--- src/rtl/core_pkg.sv ---
// Shared core definitions: architectural width, the canonical NOP and the
// fetch packet carried from the fetch stage to decode.
package core_pkg;

  localparam int XLEN = 32;

  // addi x0, x0, 0
  localparam logic [XLEN-1:0] NOP_INSTR = 32'h0000_0013;

  typedef struct packed {
    logic [XLEN-1:0] pc;
    logic [XLEN-1:0] instr;
  } fetch_pkt_t;

  // RV32I instruction addresses must be word aligned.
  function automatic logic pc_misaligned(input logic [XLEN-1:0] pc);
    return (pc[1:0] != 2'b00);
  endfunction

endpackage

--- src/rtl/fetch_queue_if.sv ---
// Fetch-to-decode handshake bundle.
// The slave modport is the queue's view; the master modport is the
// fetch/decode environment driving it.
interface fetch_queue_if #(
  parameter int DEPTH = 2
);
  localparam int CW = $clog2(DEPTH) + 1;

  logic          flush_i;
  logic          f_valid_i;
  logic          f_ready_o;
  logic [31:0]   f_pc_i;
  logic [31:0]   f_instr_i;
  logic          d_valid_o;
  logic          d_ready_i;
  logic [31:0]   d_pc_o;
  logic [31:0]   d_instr_o;
  logic          d_misalign_o;
  logic [CW-1:0] count_o;

  modport slave (
    input  flush_i, f_valid_i, f_pc_i, f_instr_i, d_ready_i,
    output f_ready_o, d_valid_o, d_pc_o, d_instr_o, d_misalign_o, count_o
  );

  modport master (
    output flush_i, f_valid_i, f_pc_i, f_instr_i, d_ready_i,
    input  f_ready_o, d_valid_o, d_pc_o, d_instr_o, d_misalign_o, count_o
  );
endinterface

--- src/rtl/fetch_queue.sv ---
// Fetch queue: small FIFO of {pc, instr} pairs between IMEM fetch and decode.
// Registered-only ready on the fetch side, combinational head read on the
// decode side, NOP presented whenever the queue is empty, single-cycle flush.
module fetch_queue #(
  parameter int          DEPTH     = 2,
  parameter logic [31:0] NOP_INSTR = core_pkg::NOP_INSTR
) (
  input  logic          clk_i,
  input  logic          rst_i,
  fetch_queue_if.slave  bus
);
  import core_pkg::*;

  localparam int PW = $clog2(DEPTH);
  localparam int CW = $clog2(DEPTH) + 1;
  localparam logic [CW-1:0] FULL_CNT = CW'(DEPTH);

  fetch_pkt_t    r_mem [DEPTH];
  logic [PW-1:0] r_wr_ptr;
  logic [PW-1:0] r_rd_ptr;
  logic [CW-1:0] r_count;

  logic          w_f_ready;
  logic          w_d_valid;
  logic          w_push;
  logic          w_pop;
  logic          w_wr_en [DEPTH];
  fetch_pkt_t    w_wr_pkt;
  fetch_pkt_t    w_head;

  // Handshake qualifiers; ready depends only on registered occupancy so a
  // same-cycle pop never opens a slot for a push when full.
  assign w_f_ready = (r_count < FULL_CNT);
  assign w_d_valid = (r_count != '0);
  assign w_push    = bus.f_valid_i && w_f_ready;
  assign w_pop     = bus.d_ready_i && w_d_valid;
  assign w_wr_pkt  = '{pc: bus.f_pc_i, instr: bus.f_instr_i};

  // Per-entry write enables; a flush discards the push of that cycle.
  generate
    for (genvar gi = 0; gi < DEPTH; gi++) begin : g_wr_en
      assign w_wr_en[gi] = w_push && !bus.flush_i && (r_wr_ptr == PW'(gi));
    end
  endgenerate

  // Storage: cleared on reset so decode outputs are never X.
  always_ff @(posedge clk_i or posedge rst_i) begin
    if (rst_i) begin
      for (int i = 0; i < DEPTH; i++) begin
        r_mem[i] <= '0;
      end
    end else begin
      for (int i = 0; i < DEPTH; i++) begin
        if (w_wr_en[i]) begin
          r_mem[i] <= w_wr_pkt;
        end
      end
    end
  end

  // Pointers and occupancy; flush wins over any push/pop in the same cycle.
  always_ff @(posedge clk_i or posedge rst_i) begin
    if (rst_i) begin
      r_wr_ptr <= '0;
      r_rd_ptr <= '0;
      r_count  <= '0;
    end else if (bus.flush_i) begin
      r_wr_ptr <= '0;
      r_rd_ptr <= '0;
      r_count  <= '0;
    end else begin
      if (w_push) begin
        r_wr_ptr <= r_wr_ptr + PW'(1);
      end
      if (w_pop) begin
        r_rd_ptr <= r_rd_ptr + PW'(1);
      end
      case ({w_push, w_pop})
        2'b10:   r_count <= r_count + CW'(1);
        2'b01:   r_count <= r_count - CW'(1);
        default: r_count <= r_count;
      endcase
    end
  end

  // Decode-side view: head entry gated by valid, NOP/zero when empty.
  assign w_head           = r_mem[r_rd_ptr];
  assign bus.f_ready_o    = w_f_ready;
  assign bus.d_valid_o    = w_d_valid;
  assign bus.d_pc_o       = w_d_valid ? w_head.pc    : 32'h0;
  assign bus.d_instr_o    = w_d_valid ? w_head.instr : NOP_INSTR;
  assign bus.d_misalign_o = w_d_valid && pc_misaligned(w_head.pc);
  assign bus.count_o      = r_count;

endmodule

--- src/flat_wrapper.sv ---
// flat-port wrapper written by rule: the top's interface ports become plain ports
module fetch_queue_flat import core_pkg::*;
#(
  parameter int          DEPTH     = 2,
  parameter logic [31:0] NOP_INSTR = core_pkg::NOP_INSTR
)
  (clk_i, rst_i, bus_flush_i, bus_f_valid_i, bus_f_pc_i, bus_f_instr_i, bus_d_ready_i, bus_f_ready_o, bus_d_valid_o, bus_d_pc_o, bus_d_instr_o, bus_d_misalign_o, bus_count_o);
  fetch_queue_if #(.DEPTH(DEPTH)) bus_i ();
  input  logic clk_i;
  input  logic rst_i;
  input wire logic [$bits(bus_i.flush_i)-1:0] bus_flush_i;
  input wire logic [$bits(bus_i.f_valid_i)-1:0] bus_f_valid_i;
  input wire logic [$bits(bus_i.f_pc_i)-1:0] bus_f_pc_i;
  input wire logic [$bits(bus_i.f_instr_i)-1:0] bus_f_instr_i;
  input wire logic [$bits(bus_i.d_ready_i)-1:0] bus_d_ready_i;
  output wire logic [$bits(bus_i.f_ready_o)-1:0] bus_f_ready_o;
  output wire logic [$bits(bus_i.d_valid_o)-1:0] bus_d_valid_o;
  output wire logic [$bits(bus_i.d_pc_o)-1:0] bus_d_pc_o;
  output wire logic [$bits(bus_i.d_instr_o)-1:0] bus_d_instr_o;
  output wire logic [$bits(bus_i.d_misalign_o)-1:0] bus_d_misalign_o;
  output wire logic [$bits(bus_i.count_o)-1:0] bus_count_o;
  assign bus_i.flush_i = bus_flush_i;
  assign bus_i.f_valid_i = bus_f_valid_i;
  assign bus_i.f_pc_i = bus_f_pc_i;
  assign bus_i.f_instr_i = bus_f_instr_i;
  assign bus_i.d_ready_i = bus_d_ready_i;
  assign bus_f_ready_o = bus_i.f_ready_o;
  assign bus_d_valid_o = bus_i.d_valid_o;
  assign bus_d_pc_o = bus_i.d_pc_o;
  assign bus_d_instr_o = bus_i.d_instr_o;
  assign bus_d_misalign_o = bus_i.d_misalign_o;
  assign bus_count_o = bus_i.count_o;
  fetch_queue #(.DEPTH(DEPTH), .NOP_INSTR(NOP_INSTR)) u_core (.clk_i(clk_i), .rst_i(rst_i), .bus(bus_i));
endmodule
--- config.mk ---
export PLATFORM = asap7
export DESIGN_NAME = fetch_queue_flat
export DESIGN_NICKNAME = d
export VERILOG_FILES = /design/src/rtl/core_pkg.sv /design/src/rtl/fetch_queue_if.sv /design/src/rtl/fetch_queue.sv /design/src/flat_wrapper.sv
export SDC_FILE = /design/constraint.sdc
export NUM_CORES = 1
export LEC_CHECK = 0
export BUFFER_PORTS_ARGS = -buffer_cell BUFx2_ASAP7_75t_R
export CAP_MARGIN = 20
export CORE_MARGIN = 0.5
export CORE_UTILIZATION = 45
export CORNER = WC
export CTS_BUF_LIST = BUFx4_ASAP7_75t_R BUFx8_ASAP7_75t_R
export DETAILED_ROUTE_END_ITERATION = 12
export HOLD_SLACK_MARGIN = 3.0
export PLACE_DENSITY = 0.73
export SETUP_SLACK_MARGIN = 40.0
export SKIP_CTS_REPAIR_TIMING = 1
export SLEW_MARGIN = 20
export SYNTH_ARGS = -nofsm -noshare
export SYNTH_HDL_FRONTEND = slang
export SYNTH_SLANG_ARGS = --single-unit
--- constraint.sdc ---
# times in ps, capacitances in fF
create_clock -name clk_i -period 870 [get_ports clk_i]
set_input_delay 261 -clock clk_i [delete_from_list [all_inputs] [get_ports clk_i]]
set_output_delay 261 -clock clk_i [all_outputs]
set_load 5 [all_outputs]
==> results of run 1 <==
-- worst max path at each step --
| stage | slack, ps | endpoint | cells after the start | start |
|---|---|---|---|---|
| 6_report | 42 | bus_d_pc_o[17] | 4 | u_core.bus.count_o[1]$_DFFE_PP0P_ |
| 4_1_cts | 67 | bus_d_pc_o[14] | 4 | u_core.r_rd_ptr$_DFFE_PP0P_ |
| 3_5_place_dp | 186 | u_core.r_mem[126]$_DFFE_PP0P_ | 5 | bus_flush_i |
| 3_3_place_gp | 186 | u_core.r_mem[83]$_DFFE_PP0P_ | 5 | bus_flush_i |
| 2_1_floorplan | 242 | bus_d_pc_o[27] | 5 | u_core.bus.count_o[1]$_DFFE_PP0P_ |
| 5_1_grt | 43 | bus_d_instr_o[16] | 4 | u_core.r_rd_ptr$_DFFE_PP0P_ |
-- logic make-up after synthesis --
group / after synthesis
other: 1
XOR/XNOR: 1
buffers and inverters: 273
AO/OA/AOI/OAI: 200
flip-flops: 132
AND/OR/NAND/NOR: 206
-- placed cells by master, fill, tap and decap left out --
cell,netlist,final
AND2x2,6,6
AND3x1,1,1
AND4x1,2,2
AO21x1,4,4
AOI21x1,3,3
BUFx10,0,2
BUFx2,103,143
BUFx3,11,4
BUFx4,0,4
BUFx5,0,3
BUFx6f,2,2
BUFx8,0,16
DFFASRHQNx1,132,132
INVx1,134,132
INVx2,0,3
INVx3,0,6
INVx4,0,2
INVx5,0,3
INVx6,0,1
NAND2x1,64,64
NAND2x2,2,2
NOR2x1,1,1
OA211x2,62,62
OA21x2,130,130
OAI21x1,1,1
OR3x1,2,2
OR4x1,128,128
TIEHIx1,1,132
XNOR2x2,1,1
-- final cells by class --
cell class	count	area [um^2]	area share
Multi-Input combinational cell	407	41.51	0.3384
Timing Repair Buffer	155	11.93	0.09723
Inverter	134	5.949	0.04850
Clock buffer	19	3.106	0.02532
Sequential cell	132	50.04	0.4079
Clock inverter	13	1.035	0.008439
Tap cell	114	3.324	0.02710
Tie cell	132	5.774	0.04707
-- metal layers --
metal  share of wire  GRT usage  wire [um]
M3              0.48     0.1876       1100
M2              0.37     0.2449        837
M6                 0          0          0
M5             0.029    0.02800         66
M4              0.12    0.03535        276
M7                 0          0          0
-- power by group through the flow --
stage          Clock, uW  Sequential (uW)  Combinational, uW
2_1_floorplan          0              206                139
3_3_place_gp           0              207                150
3_5_place_dp           0              208                151
4_1_cts              116              205                151
5_1_grt              121              207                160
6_report             115              205                152
-- per-stage QoR --
| step | hold WS, ps | instance area, um^2 | utilization | std cells |
|---|---|---|---|---|
| 6_report | 104.6 | 122.7 | 0.5107 | 1106 |
| 5_1_grt | 107.3 | 122.7 | 0.5107 | 1106 |
| 3_3_place_gp | 104.3 | 118.1 | 0.4918 | 1072 |
| 2_1_floorplan | 102.9 | 116.2 | - | 944 |
| 4_1_cts | 104.7 | 122.3 | 0.5090 | 1104 |
| 3_5_place_dp | 104.7 | 118.1 | 0.4918 | 1072 |
-- registers in the layout (all words and copies together) (netlist names) --
signal,count
u_core.r_mem,128
u_core.r_rd_ptr,1
u_core.r_wr_ptr,1
u_core.bus.count_o,2
-- worst min-delay path, stage by stage (launching register included) --
cell	delay (ps)
DFFASRHQNx1	79
INVx1	15
OA21x2	36
==> reports/metrics.yaml, run 1 <==
nNetsFinal: 1048
initial_utilization: 0.4601
layout-drive-gt1-share: 0.3931
r2r_start: "u_core.r_wr_ptr$_DFFE_PP0P_"
arrival_ps: 567
finalPower_uw: 472.7
ys.flop_type: "DFFASRHQNx1"
antenna_cells: 0
rsz0062_at_grt: "false"
path_cells: "NAND2x2 > BUFx3 > OA211x2 > BUFx2"
drv_slew: 0
hp-class: "reg2reg"
r2r_cells: 4
synth_xor_area_frac: 0.001451
yosysWarnings: 1
worstSetupPathType: "reg2out"
p_switching_uw: 154.3
slowest_stage: "DFFASRHQNx1"
ys_seq_area_frac: 0.4528
final.setup.worst_slack_ps: 42.44
p_per_area_mw_per_mm2: 3854
pin_count: 138
worst_slew_pin_slew_ps: 275.6
cts.sink_count: 132
yosys-top-cells-count: "INVx1 (134), DFFASRHQNx1 (132), OA21x2 (130)"
n_fill_cell: 1269
final.setup_skew_ps: 6.873
synth_comb_area_leader: "compound AO/OA/AOI/OAI gates"
synth_top_area_frac: 0.4528
netSwitchingFraction: 0.3264
grt_pass1_wl_mm: 3.610
design.die.area_um2: 277.9
required_ps: 609
async_flop_share: 1.000
rrSetupSlack_ps: 355
yosys.area.top_type: "DFFASRHQNx1"
netlist_instances: 813
first_global_vias: 7217
cts_buffer_depth: 2
pwr-share-clk: 0.243
holdPathEnd: "u_core.r_mem[34]$_DFFE_PP0P_"
numCtsBuffers: 17
route.detailed.drc: 0
synthSimpleGateAreaFrac: 0.1813
insertion_delay_ps: 113
clkTransAtPathRegs_ps: 26
start_kind: "flop"
dp_hpwl_mm: 1.409
hold_viol_final: 0
path_buf_inv: 2
slowest_delay_ps: 137
firstDrtPassIters: 4
synth_area_um2: 110.5
synth_cell_type_count: 22
maxCapViolations: 0
max_slew_margin: 0.1388
worstHoldStart: "u_core.r_mem[34]$_DFFE_PP0P_"
die_h_um: 16.67
comb_power_share: 0.322
portBuffers: 137
status: "complete, no violations"
fmax_mhz: 1208
via_count: 7934
via_per_inst: 7.174
cts_tree: "done"
post-place-ws_ps: 185.6
synth_fa_ha_area_frac: 0
post_synth.cell_area_avg_um2: 0.1359
fin_tns_setup_ps: 0
p_leak_uw: 1.146
drtAntennaViolNets: 0
syn2layout_area_growth_pct: 11.00
cts-root-buf: "BUFx4"
setup_viol: 0
crit_fanout: 68
cp_top_family: "flip-flops"
grt_max_degree: 85
drt_wl_total_mm: 2.279
gp_congestion: 0.5386
die_x_um: 16.67
seq_power_share: 0.434
yosysMostFrequentCell: "INVx1"
wl_per_cell_um: 2.061
peakVddDrop_v: 0.001328
hold_depth: 2
synth_compound_area_frac: 0.1929
synthTopCellsByArea: "DFFASRHQNx1 (45%), OA21x2 (12%), OR4x1 (12%)"
internal_power_uw: 317.3
core_um2: 240.2
end_kind: "output pin"
fin_crit_sh: 0.9512
cts_htree_levels: 4
drt_iter0_drc: 220
track_usage: 0.1004
placementRows: 57
ys_ff_latch: 132
r2r_end: "u_core.r_mem[121]$_DFFE_PP0P_"
gr-total-overflow: 0
layout_min_cycle_time_ps: 827.6
Power figures use the tool's default switching activity.
==> inputs of run 2 (changes only) <==
--- a/config.mk
+++ b/config.mk
@@ -5,7 +5,7 @@
 export SDC_FILE = /design/constraint.sdc
 export NUM_CORES = 1
 export LEC_CHECK = 0
-export BUFFER_PORTS_ARGS = -buffer_cell BUFx2_ASAP7_75t_R
+export BUFFER_PORTS_ARGS = -buffer_cell BUFx4_ASAP7_75t_R
 export CAP_MARGIN = 20
 export CORE_MARGIN = 0.5
 export CORE_UTILIZATION = 45
==> constraint.sdc (replaced) <==
# times in ps, capacitances in fF
create_clock -name clk_i -period 698 [get_ports clk_i]
set_input_delay 209.4 -clock clk_i [delete_from_list [all_inputs] [get_ports clk_i]]
set_output_delay 209.4 -clock clk_i [all_outputs]
set_load 5 [all_outputs]
==> run 2 against run 1 <==
Compared with the run above:
- first-iteration DRC count increased by 9.1%
- non-clock buffer count is 21 higher
- total power is 29% higher
- core utilization is 4.0 points higher
- critical path type unchanged
- highest routed layer unchanged
==> reports/metrics.yaml, run 2 (synthesized netlist as in run 1, its figures left out) <==
status: "complete, no violations"
numCtsBuffers: 17
die_h_um: 16.67
initial_utilization: 0.4601
core_um2: 240.2
stdcell_count: 1128
multi_input_area_um2: 41.60
register_area_um2: 50.04
nNetsFinal: 1070
cts-root-buf: "BUFx4"
end_kind: "output pin"
syn2layout_area_growth_pct: 19.69
grt_pass1_wl_mm: 3.572
final.setup_skew_ps: 8.966
slowest_stage: "DFFASRHQNx1"
track_usage: 0.09921
p_per_area_mw_per_mm2: 4620
die_x_um: 16.67
post-place-ws_ps: 98.29
firstDrtPassIters: 4
m4_usage: 0.03058
wl_per_cell_um: 2.088
route.detailed.drc: 0
path_cells: "NAND2x2 > BUFx6f > BUFx16f > OA211x2 > BUFx6f"
arrival_ps: 447
layout-drive-gt1-share: 0.4053
top_register: "u_core.r_mem"
gp_congestion: 0.5284
via_count: 8029
design.die.area_um2: 277.9
worst_slew_pin_slew_ps: 245.6
drt_wl_total_mm: 2.355
top_usage_layer: "M2"
drtAntennaViolNets: 0
hold_viol_final: 0
placementRows: 57
mostFrequentLayoutCells: "INVx1 (132), DFFASRHQNx1 (132), TIEHIx1 (132)"
cts.sink_count: 132
portBuffers: 137
maxCapViolations: 0
place_inst: 1077
m3_usage: 0.1893
peakVddDrop_v: 0.001580
start_kind: "flop"
worstSetupPathType: "reg2out"
via_per_inst: 7.118
cts_buffer_depth: 2
cts_tree: "done"
p_leak_uw: 1.460
rsz0062_at_grt: "true"
drv_slew: 0
hp-class: "reg2reg"
cts_htree_levels: 4
placed_area_um2: 122.8
grt_max_degree: 76
slowest_delay_ps: 116
insertion_delay_ps: 116
pin_count: 138
required_ps: 489
grt.m2_usage: 0.2461
crit_fanout: 8
setup_viol: 0
n_fill_cell: 1269
fin_tns_setup_ps: 0
largest_reg_flops: 128
max_slew_margin: 0.2325
final.setup.worst_slack_ps: 41.67
gr-total-overflow: 0
crit_top_cell: "BUFx6f"
layout_min_cycle_time_ps: 656.3
clkTransAtPathRegs_ps: 25
fmax_mhz: 1524
drt_iter0_drc: 240
antenna_cells: 0
first_global_vias: 7106
cp_top_family: "flip-flops"
path_buf_inv: 3
dp_hpwl_mm: 1.400
postLayoutCellArea_um2: 132.3
fin_crit_sh: 0.9403
## run 2: cell count changes in the layout (fill, tap and decap cells not counted), sizes merged
cell	change
INV	+1
BUF	+20
NAND2	+1
## run 2: area by class of cell
type,count,area share
clock buffers,18,0.02326
inverters,134,0.04498
repair buffers,176,0.1622
tie cells,132,0.04366
well taps,114,0.02514
clock inverters,14,0.007937
multi-input cells,408,0.3145
flip-flops and latches,132,0.3783
## run 2: worst reg2reg max path: cells and delay by family (launching register included)
family	cells	stage delay [ps]
simple gates	1	86
compound gates	1	84
buf+inv	2	202
flops	1	98
## run 2: power breakdown
part	total (uW)	switching (uW)	leakage (uW)	internal [uW]
clock network	143	69.9	0.0733	72.7
logic	213	103	1.04	110
registers	255	22.1	0.346	233
total	611	194	1.46	415
## run 2: path summary, 6_finish.rpt
path	startpoint	end	slack, ps	depth (start not counted)
worst min-delay path	u_core.r_mem[37]$_DFFE_PP0P_	u_core.r_mem[37]$_DFFE_PP0P_	105	2
worst max register to register	u_core.r_wr_ptr$_DFFE_PP0P_	u_core.r_mem[73]$_DFFE_PP0P_	195	4
worst max-delay path	u_core.bus.count_o[1]$_DFFE_PP0P_	bus_d_instr_o[23]	42	5
max in group asynchronous	rst_i	u_core.r_mem[36]$_DFFE_PP0P_	435	4
worst min register to register	u_core.r_mem[37]$_DFFE_PP0P_	u_core.r_mem[37]$_DFFE_PP0P_	105	2
min in group asynchronous	rst_i	u_core.r_mem[63]$_DFFE_PP0P_	116	2
## run 2: through the flow
step           hold slack, ps  power, uW  utilization
6_report                104.9      611.1       0.5507
5_1_grt                 106.2      630.3       0.5507
4_1_cts                 104.6      597.8       0.5286
3_5_place_dp            104.8      456.4       0.5114
3_3_place_gp            104.5      454.1       0.5102
2_1_floorplan           102.9      429.3            -
## run 2: routing by layer
metal,part of all wire,wire length [um]
M2,0.38,902
M3,0.49,1157
M4,0.10,237
M5,0.025,58
M6,0,0
M7,0,0
